Note: the PDK is modified. The flow below ran on ASAP7 with modified .lib files, in which the cells' delays, pin capacitances and power were randomly rescaled. The results are therefore not those of the original ASAP7. The other PDK files (.lef, .gds, wire RC) are unchanged.

<file path="config.mk">
export PLATFORM = asap7
export DESIGN_NAME = instruction_fetch
export DESIGN_NICKNAME = d
export VERILOG_FILES = /design/src/rtl/instruction_fetch_pkg.sv /design/src/rtl/instruction_fetch_condition_unit.sv /design/src/rtl/instruction_fetch.sv
export SDC_FILE = /design/constraint.sdc
export NUM_CORES = 2
export LEC_CHECK = 0
export ABC_AREA = 0
export BUFFER_PORTS_ARGS = -buffer_cell BUFx2_ASAP7_75t_R
export CORE_MARGIN = 3
export CORE_UTILIZATION = 40
export CORNER = TC
export CTS_BUF_LIST = BUFx8_ASAP7_75t_R BUFx16f_ASAP7_75t_R
export CTS_CLUSTER_SIZE = 12
export DETAILED_ROUTE_END_ITERATION = 10
export PLACE_DENSITY = 0.61
export SKIP_LAST_GASP = 1
export SYNTH_ARGS = -nofsm -noshare
export SYNTH_HDL_FRONTEND = slang
export SYNTH_SLANG_ARGS = --single-unit
export TC_NLDM_LIB_FILES = /design/modified/asap7sc7p5t_AO_RVT_TT_nldm_211120.lib /design/modified/asap7sc7p5t_INVBUF_RVT_TT_nldm_220122.lib /design/modified/asap7sc7p5t_OA_RVT_TT_nldm_211120.lib /design/modified/asap7sc7p5t_SIMPLE_RVT_TT_nldm_211120.lib /design/modified/asap7sc7p5t_SEQ_RVT_TT_nldm_220123.lib
</file>
<file path="constraint.sdc">
# times in ps, capacitances in fF
create_clock -name clk -period 375 [get_ports clk]
set_input_delay 56.25 -clock clk [delete_from_list [all_inputs] [get_ports clk]]
set_output_delay 56.25 -clock clk [all_outputs]
set_load 0.5 [all_outputs]
</file>
<file path="src/rtl/instruction_fetch_pkg.sv">
// Shared CPU package: fetch state encoding, the condition-instruction
// opcode and the condition-code encoding used by fetch and the decoder.
package instruction_fetch_pkg;

    typedef enum logic [1:0] {
        ST_IDLE = 2'd0,
        ST_LOAD = 2'd1,
        ST_RUN  = 2'd2,
        ST_HALT = 2'd3
    } fetch_state_e;

    localparam logic [1:0] COND_OPCODE = 2'b11;

    typedef enum logic [2:0] {
        CC_NEVER  = 3'b000,
        CC_EQZ    = 3'b001,
        CC_LTZ    = 3'b010,
        CC_LEZ    = 3'b011,
        CC_ALWAYS = 3'b100,
        CC_NEZ    = 3'b101,
        CC_GEZ    = 3'b110,
        CC_GTZ    = 3'b111
    } cond_code_e;

    // True when the instruction byte carries the condition opcode in its top bits
    function automatic logic is_cond_inst(input logic [7:0] instByte);
        return instByte[7:6] == COND_OPCODE;
    endfunction

endpackage

</file>
<file path="src/rtl/instruction_fetch_condition_unit.sv">
// condition_unit: evaluates a signed 8-bit value against a 3-bit condition code.
module condition_unit
    import instruction_fetch_pkg::*;
(
    input  logic [2:0] code,
    input  logic [7:0] value,
    output logic       taken
);

    logic w_zero;
    logic w_neg;

    assign w_zero = (value == 8'h00);
    assign w_neg  = value[7];

    // Decode the condition code against the sign/zero flags of the value
    always_comb begin
        taken = 1'b0;
        case (cond_code_e'(code))
            CC_NEVER:  taken = 1'b0;
            CC_EQZ:    taken = w_zero;
            CC_LTZ:    taken = w_neg;
            CC_LEZ:    taken = w_neg | w_zero;
            CC_ALWAYS: taken = 1'b1;
            CC_NEZ:    taken = ~w_zero;
            CC_GEZ:    taken = ~w_neg;
            CC_GTZ:    taken = ~w_neg & ~w_zero;
            default:   taken = 1'b0;
        endcase
    end

endmodule

</file>
<file path="src/rtl/instruction_fetch.sv">
// instruction_fetch: program loader plus fetch sequencer with conditional jumps.
// Optional feature macro FETCH_WRAP_HALT_EN: when defined, stepping past the
// last program address halts instead of wrapping pc back to 0.
module instruction_fetch
    import instruction_fetch_pkg::*;
#(
    parameter int PROG_DEPTH = 256
) (
    input  logic       clk,
    input  logic       rst,
    input  logic       load_start,
    input  logic       load_valid,
    input  logic [7:0] load_data,
    input  logic       load_last,
    output logic       load_ready,
    input  logic       run_start,
    input  logic       halt_req,
    input  logic [7:0] cond_value,
    input  logic [7:0] jump_target,
    output logic [7:0] inst,
    output logic       inst_valid,
    output logic [7:0] pc,
    output logic       halted
);

    localparam int AW = (PROG_DEPTH > 1) ? $clog2(PROG_DEPTH) : 1;
    localparam logic [AW-1:0] LAST_ADDR = AW'(PROG_DEPTH - 1);

    fetch_state_e  r_state;
    logic [AW-1:0] r_pc;
    logic [AW-1:0] r_addr;
    logic [7:0]    r_mem [PROG_DEPTH];

    logic [7:0]    w_memRead;
    logic          w_loadAccept;
    logic          w_loadDone;
    logic          w_condRaw;
    logic          w_jumpTaken;
    logic [AW-1:0] w_pcInc;
    logic [AW-1:0] w_jumpPc;

    assign w_memRead    = r_mem[r_pc];
    assign w_loadAccept = (r_state == ST_LOAD) && load_valid;
    assign w_loadDone   = w_loadAccept && (load_last || (r_addr == LAST_ADDR));
    assign w_pcInc      = r_pc + AW'(1);
    assign w_jumpPc     = jump_target[AW-1:0];
    assign w_jumpTaken  = is_cond_inst(w_memRead) && w_condRaw;

    condition_unit u_cond (
        .code  (w_memRead[2:0]),
        .value (cond_value),
        .taken (w_condRaw)
    );

    // Program memory write port; contents survive reset, and a byte presented on a reset edge is dropped
    always_ff @(posedge clk) begin
        if (!rst && w_loadAccept) begin
            r_mem[r_addr] <= load_data;
        end
    end

    // Control FSM: owns state, program counter and load address
    always_ff @(posedge clk) begin
        if (rst) begin
            r_state <= ST_IDLE;
            r_pc    <= '0;
            r_addr  <= '0;
        end else begin
            case (r_state)
                ST_IDLE: begin
                    if (load_start) begin
                        r_state <= ST_LOAD;
                        r_addr  <= '0;
                    end else if (run_start) begin
                        r_state <= ST_RUN;
                        r_pc    <= '0;
                    end
                end
                ST_LOAD: begin
                    if (w_loadAccept) begin
                        r_addr <= r_addr + AW'(1);
                        if (w_loadDone) begin
                            r_state <= ST_IDLE;
                        end
                    end
                end
                ST_RUN: begin
                    if (halt_req) begin
                        r_state <= ST_HALT;
                    end else if (w_jumpTaken) begin
                        r_pc <= w_jumpPc;
                    end else if (r_pc == LAST_ADDR) begin
`ifdef FETCH_WRAP_HALT_EN
                        r_state <= ST_HALT;
`else
                        r_pc    <= '0;
`endif
                    end else begin
                        r_pc <= w_pcInc;
                    end
                end
                ST_HALT: begin
                    if (load_start) begin
                        r_state <= ST_LOAD;
                        r_addr  <= '0;
                    end else if (run_start) begin
                        r_state <= ST_RUN;
                    end
                end
                default: begin
                    r_state <= ST_IDLE;
                end
            endcase
        end
    end

    assign load_ready = (r_state == ST_LOAD);
    assign inst_valid = (r_state == ST_RUN);
    assign inst       = inst_valid ? w_memRead : 8'h00;
    assign halted     = (r_state == ST_HALT);

    // Present the narrow program counter zero-extended to the 8-bit port
    always_comb begin
        pc         = 8'h00;
        pc[AW-1:0] = r_pc;
    end

endmodule

</file>
<file path="asap7_excerpts/config.mk">
# From asap7/config.mk (excerpt)
# A value set with ?= is a default, which the design's own settings replace.
export DONT_USE_CELLS          = *x1p*_ASAP7* *xp*_ASAP7*
export DONT_USE_CELLS          += SDF* ICG*
export PLACE_DENSITY ?= 0.60
export MIN_ROUTING_LAYER       ?= M2
export MIN_CLK_ROUTING_LAYER   ?= M4
export MAX_ROUTING_LAYER       ?= M7
</file>
<file path="asap7_excerpts/tech.lef">
# From asap7/lef/asap7_tech_1x_201209.lef (excerpt)
LAYER M2
  TYPE ROUTING ;
  DIRECTION HORIZONTAL ;
  WIDTH 0.018 ;
  PITCH 0.045 0.036 ;
END M2
LAYER M3
  TYPE ROUTING ;
  DIRECTION VERTICAL ;
  PITCH 0.036 ;
  WIDTH 0.018 ;
END M3
LAYER M4
  TYPE ROUTING ;
  DIRECTION HORIZONTAL ;
  PITCH 0.048 ;
  WIDTH 0.024 ;
END M4
LAYER M5
  TYPE ROUTING ;
  DIRECTION VERTICAL ;
  PITCH 0.048 ;
  WIDTH 0.024 ;
END M5
LAYER M6
  TYPE ROUTING ;
  DIRECTION HORIZONTAL ;
  PITCH 0.064 ;
  WIDTH 0.032 ;
END M6
LAYER M7
  TYPE ROUTING ;
  DIRECTION VERTICAL ;
  PITCH 0.064 ;
  WIDTH 0.032 ;
  TYPE ROUTING ;
  DIRECTION VERTICAL ;
END M7
# From asap7/lef/asap7sc7p5t_28_R_1x_220121a.lef (excerpt)
SITE asap7sc7p5t
  CLASS CORE ;
  SIZE 0.054 BY 0.270 ;
END asap7sc7p5t
</file>
<file path="asap7_excerpts/setRC.tcl">
# From asap7/setRC.tcl (excerpt)
# kohm/um and fF/um, for estimates until the routed wires are extracted.
set_layer_rc -layer M2 -resistance 4.62311E-02 -capacitance 1.84542E-01
set_layer_rc -layer M3 -resistance 3.63251E-02 -capacitance 1.53955E-01
set_layer_rc -layer M4 -resistance 2.03083E-02 -capacitance 1.89434E-01
set_layer_rc -layer M5 -resistance 1.93005E-02 -capacitance 1.71593E-01
set_layer_rc -layer M6 -resistance 1.18619E-02 -capacitance 1.76146E-01
set_layer_rc -layer M7 -resistance 1.25311E-02 -capacitance 1.47030E-01
set_wire_rc -signal -resistance 3.23151E-02 -capacitance 1.73323E-01
set_wire_rc -clock -resistance 5.13971E-02 -capacitance 1.44549E-01
</file>
<file path="asap7_excerpts/modified/cells.lib">
/* modified .lib: these are not the original PDK's values */
/* Excerpt of the modified library that the flow read. It holds, for a selection of cell families,
   the type with the most instances after synthesis. It also covers part of the worst setup path
   after layout. Delay tables are given for some arcs of that path, cut to the rows and columns near
   its slews and loads. Where several tables fit an arc's edges, the slowest sets its delay; tables
   that set no delay on this path are left out. The other tables are samples, cut to their first
   index points. All files have the units and conditions of the first. Other cells, attributes and
   tables are omitted. */
/* /design/modified/asap7sc7p5t_AO_RVT_TT_nldm_211120.lib (modified) */
library (asap7sc7p5t_AO_RVT_TT_nldm_211120) {
  delay_model : table_lookup;
  capacitive_load_unit (1,ff);
  leakage_power_unit : "1pW";
  time_unit : "1ps";
  voltage_unit : "1V";
  input_threshold_pct_fall : 50;
  input_threshold_pct_rise : 50;
  nom_voltage : 0.7;
  output_threshold_pct_fall : 50;
  output_threshold_pct_rise : 50;
  slew_lower_threshold_pct_fall : 10;
  slew_lower_threshold_pct_rise : 10;
  slew_upper_threshold_pct_fall : 90;
  slew_upper_threshold_pct_rise : 90;
  lu_table_template (delay_template_7x7_x1) {
    variable_1 : input_net_transition;
    variable_2 : total_output_net_capacitance;
  }
  power_lut_template (power_template_7x7_x1) {
    variable_1 : input_transition_time;
    variable_2 : total_output_net_capacitance;
  }
  cell (AO21x1_ASAP7_75t_R) {
    area : 0.08748;
    leakage_power () {
      value : 262.079;
    }
    pin (Y) {
      direction : output;
      function : "(A1 * A2) + (B)";
      max_capacitance : 46.08;
      internal_power () {
        related_pin : "B";
        when : "(!A1 * !A2)";
        rise_power (power_template_7x7_x1) {
          index_1 ("5, 10, 20");
          index_2 ("0.72, 1.44, 2.88");
          values ( \
            "0.105115, 0.109331, 0.112783", \
            "0.100788, 0.104766, 0.108345", \
            "0.0965494, 0.0999021, 0.104418" \
          );
        }
      }
    }
    pin (A1) {
      direction : input;
      capacitance : 0.45038;
      rise_capacitance : 0.45038;
      fall_capacitance : 0.443458;
    }
    pin (A2) {
      direction : input;
      capacitance : 0.461716;
      rise_capacitance : 0.461716;
      fall_capacitance : 0.461384;
    }
    pin (B) {
      direction : input;
      capacitance : 0.462297;
      rise_capacitance : 0.457253;
      fall_capacitance : 0.462297;
    }
  }
  cell (AO32x1_ASAP7_75t_R) {
    area : 0.11664;
    pin (Y) {
      direction : output;
      function : "(A1 * A2 * A3) + (B1 * B2)";
      max_capacitance : 46.08;
      timing () {
        related_pin : "A2";
        timing_sense : positive_unate;
        timing_type : combinational;
        when : "(A1 * A3 * B1 * !B2)";
        cell_fall (delay_template_7x7_x1) {
          index_1 ("10, 20");
          index_2 ("2.88, 5.76");
          values ( \
            "33.0085, 41.6589", \
            "35.2314, 43.8868" \
          );
        }
      }
    }
    pin (A1) {
      direction : input;
      capacitance : 0.406943;
      rise_capacitance : 0.403794;
      fall_capacitance : 0.406943;
    }
    pin (A2) {
      direction : input;
      capacitance : 0.337666;
      rise_capacitance : 0.337666;
      fall_capacitance : 0.334677;
    }
    pin (A3) {
      direction : input;
      capacitance : 0.376915;
      rise_capacitance : 0.376915;
      fall_capacitance : 0.373451;
    }
    pin (B1) {
      direction : input;
      capacitance : 0.358871;
      rise_capacitance : 0.358871;
      fall_capacitance : 0.35886;
    }
    pin (B2) {
      direction : input;
      capacitance : 0.324918;
      rise_capacitance : 0.324918;
      fall_capacitance : 0.320334;
    }
  }
  cell (AOI21x1_ASAP7_75t_R) {
    area : 0.11664;
    pin (Y) {
      direction : output;
      function : "(!A1 * !B) + (!A2 * !B)";
      max_capacitance : 23.04;
      timing () {
        related_pin : "A2";
        timing_sense : negative_unate;
        timing_type : combinational;
        cell_fall (delay_template_7x7_x1) {
          index_1 ("5, 10");
          index_2 ("2.88, 5.76, 11.52");
          values ( \
            "12.0821, 19.145, 33.2055", \
            "13.1466, 20.2109, 34.2958" \
          );
        }
      }
    }
    pin (A1) {
      direction : input;
      capacitance : 0.901141;
      rise_capacitance : 0.890052;
      fall_capacitance : 0.901141;
    }
    pin (A2) {
      direction : input;
      capacitance : 0.780264;
      rise_capacitance : 0.780264;
      fall_capacitance : 0.779597;
    }
    pin (B) {
      direction : input;
      capacitance : 0.91884;
      rise_capacitance : 0.91884;
      fall_capacitance : 0.917244;
    }
  }
}
/* /design/modified/asap7sc7p5t_INVBUF_RVT_TT_nldm_220122.lib (modified) */
library (asap7sc7p5t_INVBUF_RVT_TT_nldm_211120) {
  lu_table_template (delay_template_7x7_x1) {
    variable_1 : input_net_transition;
    variable_2 : total_output_net_capacitance;
  }
  cell (BUFx2_ASAP7_75t_R) {
    area : 0.0729;
    leakage_power () {
      value : 233.288;
    }
    pin (Y) {
      direction : output;
      function : "A";
      max_capacitance : 92.16;
    }
    pin (A) {
      direction : input;
      capacitance : 0.544965;
      rise_capacitance : 0.544965;
      fall_capacitance : 0.544915;
    }
  }
  cell (BUFx3_ASAP7_75t_R) {
    area : 0.08748;
    pin (Y) {
      direction : output;
      function : "A";
      max_capacitance : 92.16;
      timing () {
        related_pin : "A";
        timing_sense : positive_unate;
        timing_type : combinational;
        cell_fall (delay_template_7x7_x1) {
          index_1 ("20, 40, 80");
          index_2 ("1.44, 2.88");
          values ( \
            "19.8203, 21.8128", \
            "25.4057, 27.5018", \
            "33.1218, 35.3768" \
          );
        }
      }
    }
    pin (A) {
      direction : input;
      capacitance : 0.642182;
      rise_capacitance : 0.642182;
      fall_capacitance : 0.642157;
    }
  }
  cell (INVx1_ASAP7_75t_R) {
    area : 0.04374;
    leakage_power () {
      value : 75.2034;
    }
    pin (Y) {
      direction : output;
      function : "!A";
      max_capacitance : 46.08;
      timing () {
        related_pin : "A";
        timing_sense : negative_unate;
        timing_type : combinational;
        cell_rise (delay_template_7x7_x1) {
          index_1 ("5, 10");
          index_2 ("0.72, 1.44, 2.88");
          values ( \
            "5.94015, 8.46348, 13.3949", \
            "7.48145, 9.98967, 14.8891" \
          );
        }
      }
    }
    pin (A) {
      direction : input;
      capacitance : 0.595131;
      rise_capacitance : 0.595131;
      fall_capacitance : 0.594861;
    }
  }
}
/* /design/modified/asap7sc7p5t_OA_RVT_TT_nldm_211120.lib (modified) */
library (asap7sc7p5t_OA_RVT_TT_nldm_211120) {
  lu_table_template (delay_template_7x7_x1) {
    variable_1 : input_net_transition;
    variable_2 : total_output_net_capacitance;
  }
  cell (OA211x2_ASAP7_75t_R) {
    area : 0.11664;
    pin (Y) {
      direction : output;
      function : "(A1 * B * C) + (A2 * B * C)";
      max_capacitance : 92.16;
      timing () {
        related_pin : "C";
        timing_sense : positive_unate;
        timing_type : combinational;
        when : "(A1 * A2 * B)";
        cell_fall (delay_template_7x7_x1) {
          index_1 ("20, 40, 80");
          index_2 ("1.44, 2.88");
          values ( \
            "34.5253, 37.866", \
            "40.8147, 44.1505", \
            "52.5549, 55.945" \
          );
        }
      }
    }
    pin (A1) {
      direction : input;
      capacitance : 0.527139;
      rise_capacitance : 0.521773;
      fall_capacitance : 0.527139;
    }
    pin (A2) {
      direction : input;
      capacitance : 0.558261;
      rise_capacitance : 0.557983;
      fall_capacitance : 0.558261;
    }
    pin (B) {
      direction : input;
      capacitance : 0.425317;
      rise_capacitance : 0.425317;
      fall_capacitance : 0.418553;
    }
    pin (C) {
      direction : input;
      capacitance : 0.43681;
      rise_capacitance : 0.43681;
      fall_capacitance : 0.427524;
    }
  }
  cell (OA21x2_ASAP7_75t_R) {
    area : 0.10206;
    leakage_power () {
      value : 252.507;
    }
    pin (Y) {
      direction : output;
      function : "(A1 * B) + (A2 * B)";
      max_capacitance : 92.16;
    }
    pin (A1) {
      direction : input;
      capacitance : 0.599059;
      rise_capacitance : 0.590917;
      fall_capacitance : 0.599059;
    }
    pin (A2) {
      direction : input;
      capacitance : 0.631682;
      rise_capacitance : 0.630638;
      fall_capacitance : 0.631682;
    }
    pin (B) {
      direction : input;
      capacitance : 0.618466;
      rise_capacitance : 0.618466;
      fall_capacitance : 0.61032;
    }
  }
}
/* /design/modified/asap7sc7p5t_SIMPLE_RVT_TT_nldm_211120.lib (modified) */
library (asap7sc7p5t_SIMPLE_RVT_TT_nldm_211120) {
  lu_table_template (delay_template_7x7_x1) {
    variable_1 : input_net_transition;
    variable_2 : total_output_net_capacitance;
  }
  power_lut_template (power_template_7x7_x1) {
    variable_1 : input_transition_time;
    variable_2 : total_output_net_capacitance;
  }
  cell (AND3x1_ASAP7_75t_R) {
    area : 0.08748;
    leakage_power () {
      value : 187.414;
    }
    pin (Y) {
      direction : output;
      function : "(A * B * C)";
      max_capacitance : 46.08;
      timing () {
        related_pin : "A";
        timing_sense : positive_unate;
        timing_type : combinational;
        cell_rise (delay_template_7x7_x1) {
          index_1 ("5, 10, 20");
          index_2 ("0.72, 1.44");
          values ( \
            "13.361, 15.6682", \
            "14.1514, 16.4875", \
            "15.8997, 18.1687" \
          );
        }
      }
    }
    pin (A) {
      direction : input;
      capacitance : 0.518984;
      rise_capacitance : 0.51841;
      fall_capacitance : 0.518984;
    }
    pin (B) {
      direction : input;
      capacitance : 0.486653;
      rise_capacitance : 0.486653;
      fall_capacitance : 0.476169;
    }
    pin (C) {
      direction : input;
      capacitance : 0.486015;
      rise_capacitance : 0.486015;
      fall_capacitance : 0.474564;
    }
  }
  cell (NAND2x1_ASAP7_75t_R) {
    area : 0.08748;
    leakage_power () {
      value : 161.487;
    }
    pin (Y) {
      direction : output;
      function : "(!A) + (!B)";
      max_capacitance : 46.08;
      timing () {
        related_pin : "A";
        timing_sense : negative_unate;
        timing_type : combinational;
        cell_rise (delay_template_7x7_x1) {
          index_1 ("5, 10, 20");
          index_2 ("0.72, 1.44");
          values ( \
            "9.44316, 12.1406", \
            "11.0042, 13.7901", \
            "14.3331, 17.0666" \
          );
        }
      }
      internal_power () {
        related_pin : "B";
        rise_power (power_template_7x7_x1) {
          index_1 ("5, 10, 20");
          index_2 ("0.72, 1.44, 2.88");
          values ( \
            "0.25788, 0.268139, 0.276447", \
            "0.247735, 0.255772, 0.265069", \
            "0.237699, 0.243814, 0.253078" \
          );
        }
      }
    }
    pin (A) {
      direction : input;
      capacitance : 0.930772;
      rise_capacitance : 0.930772;
      fall_capacitance : 0.896733;
    }
    pin (B) {
      direction : input;
      capacitance : 0.930911;
      rise_capacitance : 0.929512;
      fall_capacitance : 0.930911;
    }
  }
  cell (NOR2x1_ASAP7_75t_R) {
    area : 0.08748;
    leakage_power () {
      value : 206.798;
    }
    pin (Y) {
      direction : output;
      function : "(!A * !B)";
      max_capacitance : 46.08;
      timing () {
        related_pin : "A";
        timing_sense : negative_unate;
        timing_type : combinational;
        cell_rise (delay_template_7x7_x1) {
          index_1 ("5, 10");
          index_2 ("0.72, 1.44");
          values ( \
            "6.36236, 8.28569", \
            "7.39311, 9.33163" \
          );
        }
      }
    }
    pin (A) {
      direction : input;
      capacitance : 0.781061;
      rise_capacitance : 0.75172;
      fall_capacitance : 0.781061;
    }
    pin (B) {
      direction : input;
      capacitance : 0.7934;
      rise_capacitance : 0.7934;
      fall_capacitance : 0.791474;
    }
  }
  cell (OR3x1_ASAP7_75t_R) {
    area : 0.08748;
    leakage_power () {
      value : 188.682;
    }
    pin (Y) {
      direction : output;
      function : "(A) + (B) + (C)";
      max_capacitance : 46.08;
    }
    pin (A) {
      direction : input;
      capacitance : 0.567849;
      rise_capacitance : 0.567849;
      fall_capacitance : 0.565836;
    }
    pin (B) {
      direction : input;
      capacitance : 0.53094;
      rise_capacitance : 0.520073;
      fall_capacitance : 0.53094;
    }
    pin (C) {
      direction : input;
      capacitance : 0.531214;
      rise_capacitance : 0.519334;
      fall_capacitance : 0.531214;
    }
  }
  cell (OR4x1_ASAP7_75t_R) {
    area : 0.10206;
    pin (Y) {
      direction : output;
      function : "(A) + (B) + (C) + (D)";
      max_capacitance : 46.08;
      timing () {
        related_pin : "C";
        timing_sense : positive_unate;
        timing_type : combinational;
        cell_fall (delay_template_7x7_x1) {
          index_1 ("5, 10, 20");
          index_2 ("1.44, 2.88");
          values ( \
            "41.6385, 48.5192", \
            "42.7365, 49.6076", \
            "44.8548, 51.7072" \
          );
        }
      }
    }
    pin (A) {
      direction : input;
      capacitance : 0.572328;
      rise_capacitance : 0.572328;
      fall_capacitance : 0.568798;
    }
    pin (B) {
      direction : input;
      capacitance : 0.529781;
      rise_capacitance : 0.519431;
      fall_capacitance : 0.529781;
    }
    pin (C) {
      direction : input;
      capacitance : 0.525866;
      rise_capacitance : 0.515548;
      fall_capacitance : 0.525866;
    }
    pin (D) {
      direction : input;
      capacitance : 0.544543;
      rise_capacitance : 0.5326;
      fall_capacitance : 0.544543;
    }
  }
  cell (XNOR2x2_ASAP7_75t_R) {
    area : 0.16038;
    leakage_power () {
      value : 399.748;
    }
    pin (Y) {
      direction : output;
      function : "(A * B) + (!A * !B)";
      max_capacitance : 92.16;
      timing () {
        related_pin : "A";
        timing_sense : positive_unate;
        timing_type : combinational;
        when : "B";
        cell_rise (delay_template_7x7_x1) {
          index_1 ("5, 10, 20");
          index_2 ("1.44, 2.88");
          values ( \
            "19.4394, 22.72", \
            "20.4643, 23.7446", \
            "22.46, 25.7294" \
          );
        }
      }
    }
    pin (A) {
      direction : input;
      capacitance : 0.894843;
      rise_capacitance : 0.890922;
      fall_capacitance : 0.894843;
    }
    pin (B) {
      direction : input;
      capacitance : 0.86512;
      rise_capacitance : 0.86512;
      fall_capacitance : 0.768908;
    }
  }
}
/* /design/modified/asap7sc7p5t_SEQ_RVT_TT_nldm_220123.lib (modified) */
library (asap7sc7p5t_SEQ_RVT_TT_nldm_220123) {
  lu_table_template (delay_template_7x7) {
    variable_1 : input_net_transition;
    variable_2 : total_output_net_capacitance;
  }
  power_lut_template (passive_power_template_7x1) {
    variable_1 : input_transition_time;
  }
  cell (DFFHQNx1_ASAP7_75t_R) {
    area : 0.2916;
    leakage_power () {
      value : 562.856;
    }
    pin (QN) {
      direction : output;
      function : "IQN";
      max_capacitance : 46.08;
    }
    pin (CLK) {
      direction : input;
      capacitance : 0.493725;
      rise_capacitance : 0.493446;
      fall_capacitance : 0.493725;
      internal_power () {
        when : "(!D * !QN)";
        fall_power (passive_power_template_7x1) {
          index_1 ("5, 10, 20");
          values ( \
            "0.619744, 0.616037, 0.609666" \
          );
        }
      }
    }
    pin (D) {
      direction : input;
      capacitance : 0.581175;
      rise_capacitance : 0.581175;
      fall_capacitance : 0.577934;
    }
    ff (IQN,IQNN) {
      clocked_on : "CLK";
      next_state : "!D";
    }
  }
  cell (DFFHQNx3_ASAP7_75t_R) {
    area : 0.32076;
    pin (QN) {
      direction : output;
      function : "IQN";
      max_capacitance : 92.16;
      timing () {
        related_pin : "CLK";
        timing_sense : non_unate;
        timing_type : rising_edge;
        cell_fall (delay_template_7x7) {
          index_1 ("10, 20");
          index_2 ("2.88, 5.76, 11.52");
          values ( \
            "43.391, 48.1196, 55.251", \
            "45.3881, 50.1162, 57.248" \
          );
        }
      }
    }
    pin (CLK) {
      direction : input;
      capacitance : 0.494272;
      rise_capacitance : 0.494272;
      fall_capacitance : 0.493992;
    }
    pin (D) {
      direction : input;
      capacitance : 0.581027;
      rise_capacitance : 0.581027;
      fall_capacitance : 0.578213;
    }
    ff (IQN,IQNN) {
      clocked_on : "CLK";
      next_state : "!D";
    }
  }
}
</file>
The following results are with the modified .lib, not the original.
== After elaboration in Yosys (flattened, before gate mapping) ==
Memory sizes are Yosys's and may differ from the RTL's. A register that Yosys moved wholly into a read port is not among the register bits.
Cells that the tools add are included.
Storage, ports and cells
  flip-flop bits (word level): 18
  memory bits (writable): 2048
  input port bits: 31
  output and inout bits: 19
  word-level logic and storage cells: 67
  memories kept: 1
Memories
  r_mem: words 256, width 8, read ports 1, clocked after Yosys merged registers in 1, wr ports 1, line instruction_fetch.sv:32  | logic [7:0] r_mem [PROG_DEPTH];
Cells by class
  add/sub/neg operators: 2
  equal/unequal tests: 21
  mux-type cells: 21
  bitwise logic cells: 4
  reductions and logical operators: 15
Operators with widths (number)
  $mux 8: 10
  $pmux 8 s2: 2
  $add 8x1->8 const B: 2
  $eq 8x8->1 const B: 2
  $eq 3x3->1 const B: 4
  $mux 2: 5
  $logic_not 8->1: 1
  $ne 2x2->1 const B: 4
  $pmux 1 s8: 1
  $reduce_and 4->1: 2
  $eq 2x2->1 const B: 3
  $eq 3x2->1 const B: 2
  $ne 2x1->1 const B: 3
  $pmux 2 s3: 1
  $logic_and 1x1->1: 4
  $reduce_bool 2->1: 2
  $eq 3x1->1 const B: 1
  $logic_not 3->1: 1
  $ne 3x1->1 const B: 1
  $reduce_and 3->1: 1
  $eq 2x1->1 const B: 1
  $logic_not 2->1: 1
  $mux 1: 2
  $not 1->1: 2
  5 further kinds: 5

== Depth between registers and ports, before layout ==
  word-level depth: 10
  mapped depth: 17
  mapped depth without buffers: 11

== Hierarchy ==
From an unflattened synthesis, not the netlist that was laid out.
Unflattened totals
  cell total of the unflattened synthesis: 11566
  area total of the unflattened synthesis: 1443.230 µm²
Modules (own cells, without submodules)
  instruction_fetch: instances 1, cells an instance 11561, area each 1442.589 µm², sequential area each 604.778 µm²
  condition_unit: instances 1, cells an instance 5, area each 0.642 µm², sequential area each 0.000 µm²

== Least setup slack after synthesis ==
OpenSTA, ideal clock, no wires.
  path type: register to output
  start: reg with a tool-made name
  end: out inst[4]
  arrival: 360.3 ps
  data required time: 318.8 ps
  path slack: -41.5 ps
  cell stages (with the launch flop): 14
  path buffers: 5
  cell sequence: DFFHQNx1 > BUFx3 > BUFx3 > BUFx3 > BUFx3 > BUFx3 > OA211x2 > OA21x2 > OR3x1 > OA211x2 > AO21x1 > OA211x2 > OR3x1 > OA211x2
RTL lines
  end, declared: line instruction_fetch.sv:20  | output logic [7:0] inst,

== Use of the excerpt's cells after synthesis ==
Cells by type
  DFFHQNx1: number 2074, total area 604.778 µm²
  AO21x1: number 1937, total area 169.449 µm²
  NAND2x1: number 1588, total area 138.918 µm²
  BUFx2: number 933, total area 68.016 µm²
  OA21x2: number 883, total area 90.119 µm²
  NOR2x1: number 869, total area 76.020 µm²
  OA211x2: number 705, total area 82.231 µm²
  INVx1: number 678, total area 29.656 µm²
  AND3x1: number 530, total area 46.364 µm²
  OR3x1: number 151, total area 13.209 µm²
  BUFx3: number 77, total area 6.736 µm²
  AOI21x1: number 54, total area 6.299 µm²
  OR4x1: number 54, total area 5.511 µm²
  AO32x1: number 12, total area 1.400 µm²
  XNOR2x2: number 2, total area 0.321 µm²
  other types (28): number 802, total area 85.701 µm²
  all cells: number 11349, total area 1424.728 µm²

== Slew, load and delay along the final worst setup path ==
Loads are pin plus wire capacitance. Wire resistance can move a delay away from a plain table lookup.
Start of the path
  path type: register to output
  clock arrival at the launching flip-flop: 106.1 ps
Arc by arc
  DFFHQNx3: pins CLK->QN, edge in and out rise->fall, wire delay to the input 0.0 ps, slew at the input 10.7 ps, fanout 4, output load 6.20 fF, arc delay 48.7 ps
  BUFx12f: pins A->Y, edge in and out fall->fall, wire delay to the input 0.3 ps, slew at the input 24.9 ps, fanout 8, output load 18.75 fF, arc delay 21.5 ps
  BUFx12f: pins A->Y, edge in and out fall->fall, wire delay to the input 9.0 ps, slew at the input 33.0 ps, fanout 2, output load 5.99 fF, arc delay 22.7 ps
  BUFx12f: pins A->Y, edge in and out fall->fall, wire delay to the input 1.5 ps, slew at the input 9.9 ps, fanout 7, output load 16.09 fF, arc delay 18.2 ps
  BUFx12f: pins A->Y, edge in and out fall->fall, wire delay to the input 0.7 ps, slew at the input 15.3 ps, fanout 6, output load 11.60 fF, arc delay 18.4 ps
  BUFx12f: pins A->Y, edge in and out fall->fall, wire delay to the input 3.8 ps, slew at the input 16.9 ps, fanout 4, output load 3.48 fF, arc delay 17.6 ps
  AO21x1: pins A2->Y, edge in and out fall->fall, wire delay to the input 0.2 ps, slew at the input 6.4 ps, fanout 1, output load 0.87 fF, arc delay 17.1 ps
  AO21x1: pins A2->Y, edge in and out fall->fall, wire delay to the input 0.1 ps, slew at the input 9.3 ps, fanout 1, output load 0.72 fF, arc delay 17.3 ps
  OR4x1: pins C->Y, edge in and out fall->fall, wire delay to the input 0.1 ps, slew at the input 9.4 ps, fanout 1, output load 1.71 fF, arc delay 43.8 ps
  OA211x2: pins C->Y, edge in and out fall->fall, wire delay to the input 0.3 ps, slew at the input 22.3 ps, fanout 1, output load 0.57 fF, arc delay 33.2 ps
  AO32x1: pins A2->Y, edge in and out fall->fall, wire delay to the input 0.0 ps, slew at the input 10.2 ps, fanout 1, output load 2.89 fF, arc delay 32.7 ps
  AOI22x1: pins A2->Y, edge in and out fall->rise, wire delay to the input 0.8 ps, slew at the input 23.3 ps, fanout 2, output load 4.49 fF, arc delay 26.9 ps
  BUFx3: pins A->Y, edge in and out rise->rise, wire delay to the input 2.2 ps, slew at the input 43.2 ps, fanout 1, output load 0.95 fF, arc delay 22.8 ps
  AOI21x1: pins A2->Y, edge in and out rise->fall, wire delay to the input 0.1 ps, slew at the input 7.8 ps, fanout 1, output load 4.60 fF, arc delay 16.0 ps
  BUFx3: pins A->Y, edge in and out fall->fall, wire delay to the input 2.5 ps, slew at the input 42.3 ps, fanout 1, output load 1.20 fF, arc delay 25.5 ps
End of the path
  arrival: 510.4 ps
  data required time: 318.8 ps
  path slack: -191.6 ps

The following results are with the modified .lib, not the original.
==> results.cfg <==
[route]
post_drt_wl_per_cell_um = 3.36
route.m4.wl_um = 4710
routed_wl_um = 40200
wl_m3_um = 19100
wl_m2_um = 15400
dr.pass1.iters = 5
drt_iter0_markers = 2600
postRouteAntennaNets = 0
vias_per_cell = 8.71
drc = 0
dr_total_vias = 104000

[hold_path]
hp-class = input port to flop

[floorplanning]
dieArea_mm2 = 0.00431
die_y_um = 65.7
core-area_mm2 = 0.00354
num_io_pins = 50
die_x_um = 65.7
start_util_pct = 40.2
rows = 220

[worst_setup_path]
crit_top_cell = BUFx12f
cp.arrival_ps = 510
critPathCaptureType = output port
worstPathCellList = BUFx12f -> BUFx12f -> BUFx12f -> BUFx12f -> BUFx12f -> AO21x1 -> AO21x1 -> OR4x1 -> OA211x2 -> AO32x1 -> AOI22x1 -> BUFx3 -> AOI21x1 -> BUFx3
critPathTopFamily = buffers and inverters
slowest_stage = DFFHQNx3
path_max_fanout = 8
startpoint_type = flop
path_class = flop to output port
slowest_delay_ps = 49
r2r_slack_ps = -121
cp.buffers_inverters = 7
cp_data_required_time_ps = 319

[final_layout]
fin_util_pct = 42.9
finalInstanceArea_mm2 = 0.00152
layout.nets = 11300
final_common_cell = DFFHQNx1
syn_to_final_growth_pct = 6.52
final_cell_mix = DFFHQNx1, AO21x1, NAND2x1, OA21x2, NOR2x1
drive_above_1_share_pct = 28.0
fin_cells = 11900
antennaDiodeCount = 0

[synthesis]
yosys.area_share.adder_pct = 0
ys_seq_area_share_pct = 42.4
yosys.area.top_type_share_pct = 42.4
synth_area_leaders = DFFHQNx1, AO21x1, NAND2x1
synthesis.area_mm2 = 0.00142
synth_comb_area_leader = compound AO/OA/AOI/OAI gates
synth_nets = 11400
async_flop_share_pct = 0
ys.flop_type = DFFHQNx1
syn-instance-count = 11300
ys_ff_latch = 2074
yosys_warnings = 1
yosysTopAreaCell = DFFHQNx1
avgSynthCellArea_um2 = 0.126
synth_compound_area_share_pct = 26.5
synth_xor_area_share_pct = 0.0225
synthSimpleGateAreaFrac_pct = 23.3
yosysUniqueCellTypes = 43

[flow_run]
maxCapViolations = 0

[global_route]
grt_pass1_wl_um = 56800
grt_max_degree = 65
grt.overflow.total = 0
grt_use_m3_pct = 21.3
first_global_vias = 88300
grtUsagem2_pct = 25.6
gr-max-usage-layer = M2
grt_usage_pct = 10.6
m4_usage_pct = 2.50

[clocking]
cts_tree = built
path_clk_slew_ps = 11
clock_sinks = 2074
clockRootBuffer = BUFx16f
h-tree-depth = 4
cts.path.max_buffers = 4
clk_latency_ps = 107
numCtsBuffers = 194

[pwr]
total_power_mw = 13.8
leakagePower_nw = 3370
peakVddDrop_mv = 5.59
powerDensity_mw_per_mm2 = 9120

[placed_design]
dp_hpwl_um = 26400
port-buffer-count = 49
dp.cells = 11600
dpl_cell_area_mm2 = 0.00144
preCtsSetupSlack_ps = -92.9
place.gp.congestion = 0.620

[sta]
timing.final.ws_setup_ps = -192
maxSlewViolCount = 0
relSlewSlack_pct = 16.3
final_hold_viol_count = 0
tns_ps = -3113
rsz0062_at_grt = true
tightest_slew_ps = 268
finalSetupViolations = 24
max_freq_ghz = 1.76
fin_crit_sh_pct = 151
period_needed_ps = 567
hold_slack_ps = 29.4
finalClockSkew_ps = 15.9

[outcome]
violations = setup timing
status = complete, but fails checks
where the power goes:
group          internal [mW]  switching, mW  leakage [nW]  total [mW]
registers               7.17         0.0121          1080        7.18
clock network           3.13           2.70           175        5.83
logic                  0.344          0.489          2110       0.835
total                   10.6           3.20          3370        13.8
tightest hold or removal path: cells and delay by family:
family	cells	cell delay, ps
buffers and inverters	3	49
AO/OA/AOI/OAI	2	34
Yosys cell counts, types with 19 or more instances:
library cell and count:
AOI21x1 54, AO221x1 25, DFFHQNx1 2074, OA211x2 705, OR2x2 79, AO21x1 1937
BUFx2 933, AND2x2 457, NOR2x1 869, AND3x1 530, BUFx3 77, INVx1 678
AOI211x1 37, OAI21x1 54, OR3x1 151, OR4x1 54, OA21x2 883, NAND2x1 1588
AND4x1 19
sequential cells by signal, summed over array words and instances, names as in the netlist, named ones only:
signal	count
r_addr	8
r_state	2
pc	8
r_mem	2048
path summary, 6_finish.rpt:
path | start | to | cells after the start
setup / recovery | flop | inst[7] | 14
setup reg to reg | flop | pc[0] | 17
hold reg to reg | r_mem[83][5] | r_mem[83][5] | 1
hold / removal | jump_target[7] | pc[7] | 5
timing repair:
item	in CTS	in global routing
cloned	2	3
endpoints found under the hold margin	187	0
setup buffers	10	27
setup endpoints to repair	25	24
gates resized for setup	58	44
hold buffers	55	0
pin swaps	13	29
cells by family (layout without fill, tap and decap cells):
group,count (synthesis),in the layout
compound gates,3778,3778
simple gates,3771,3772
flops,2074,2074
buf+inv,1724,1658
xor+xnor,2,2
layer usage:
layer	up-vias	part of all wire, %
M7	-	0.067
M6	12	0.012
M5	12	2.4
M4	682	12
M3	7001	48
M2	58500	38
M1	37800	-
cell type report:
type | instances | area, µm²
Inverter | 679 | 30.0
Multi-Input combinational cell | 7552 | 711
Fill cell | 16400 | 2020
Timing Repair Buffer | 754 | 85.6
Clock buffer | 194 | 62.2
Sequential cell | 2074 | 605
Clock inverter | 31 | 4.34
Tap cell | 662 | 19.3
Power figures use the tool's default switching activity.
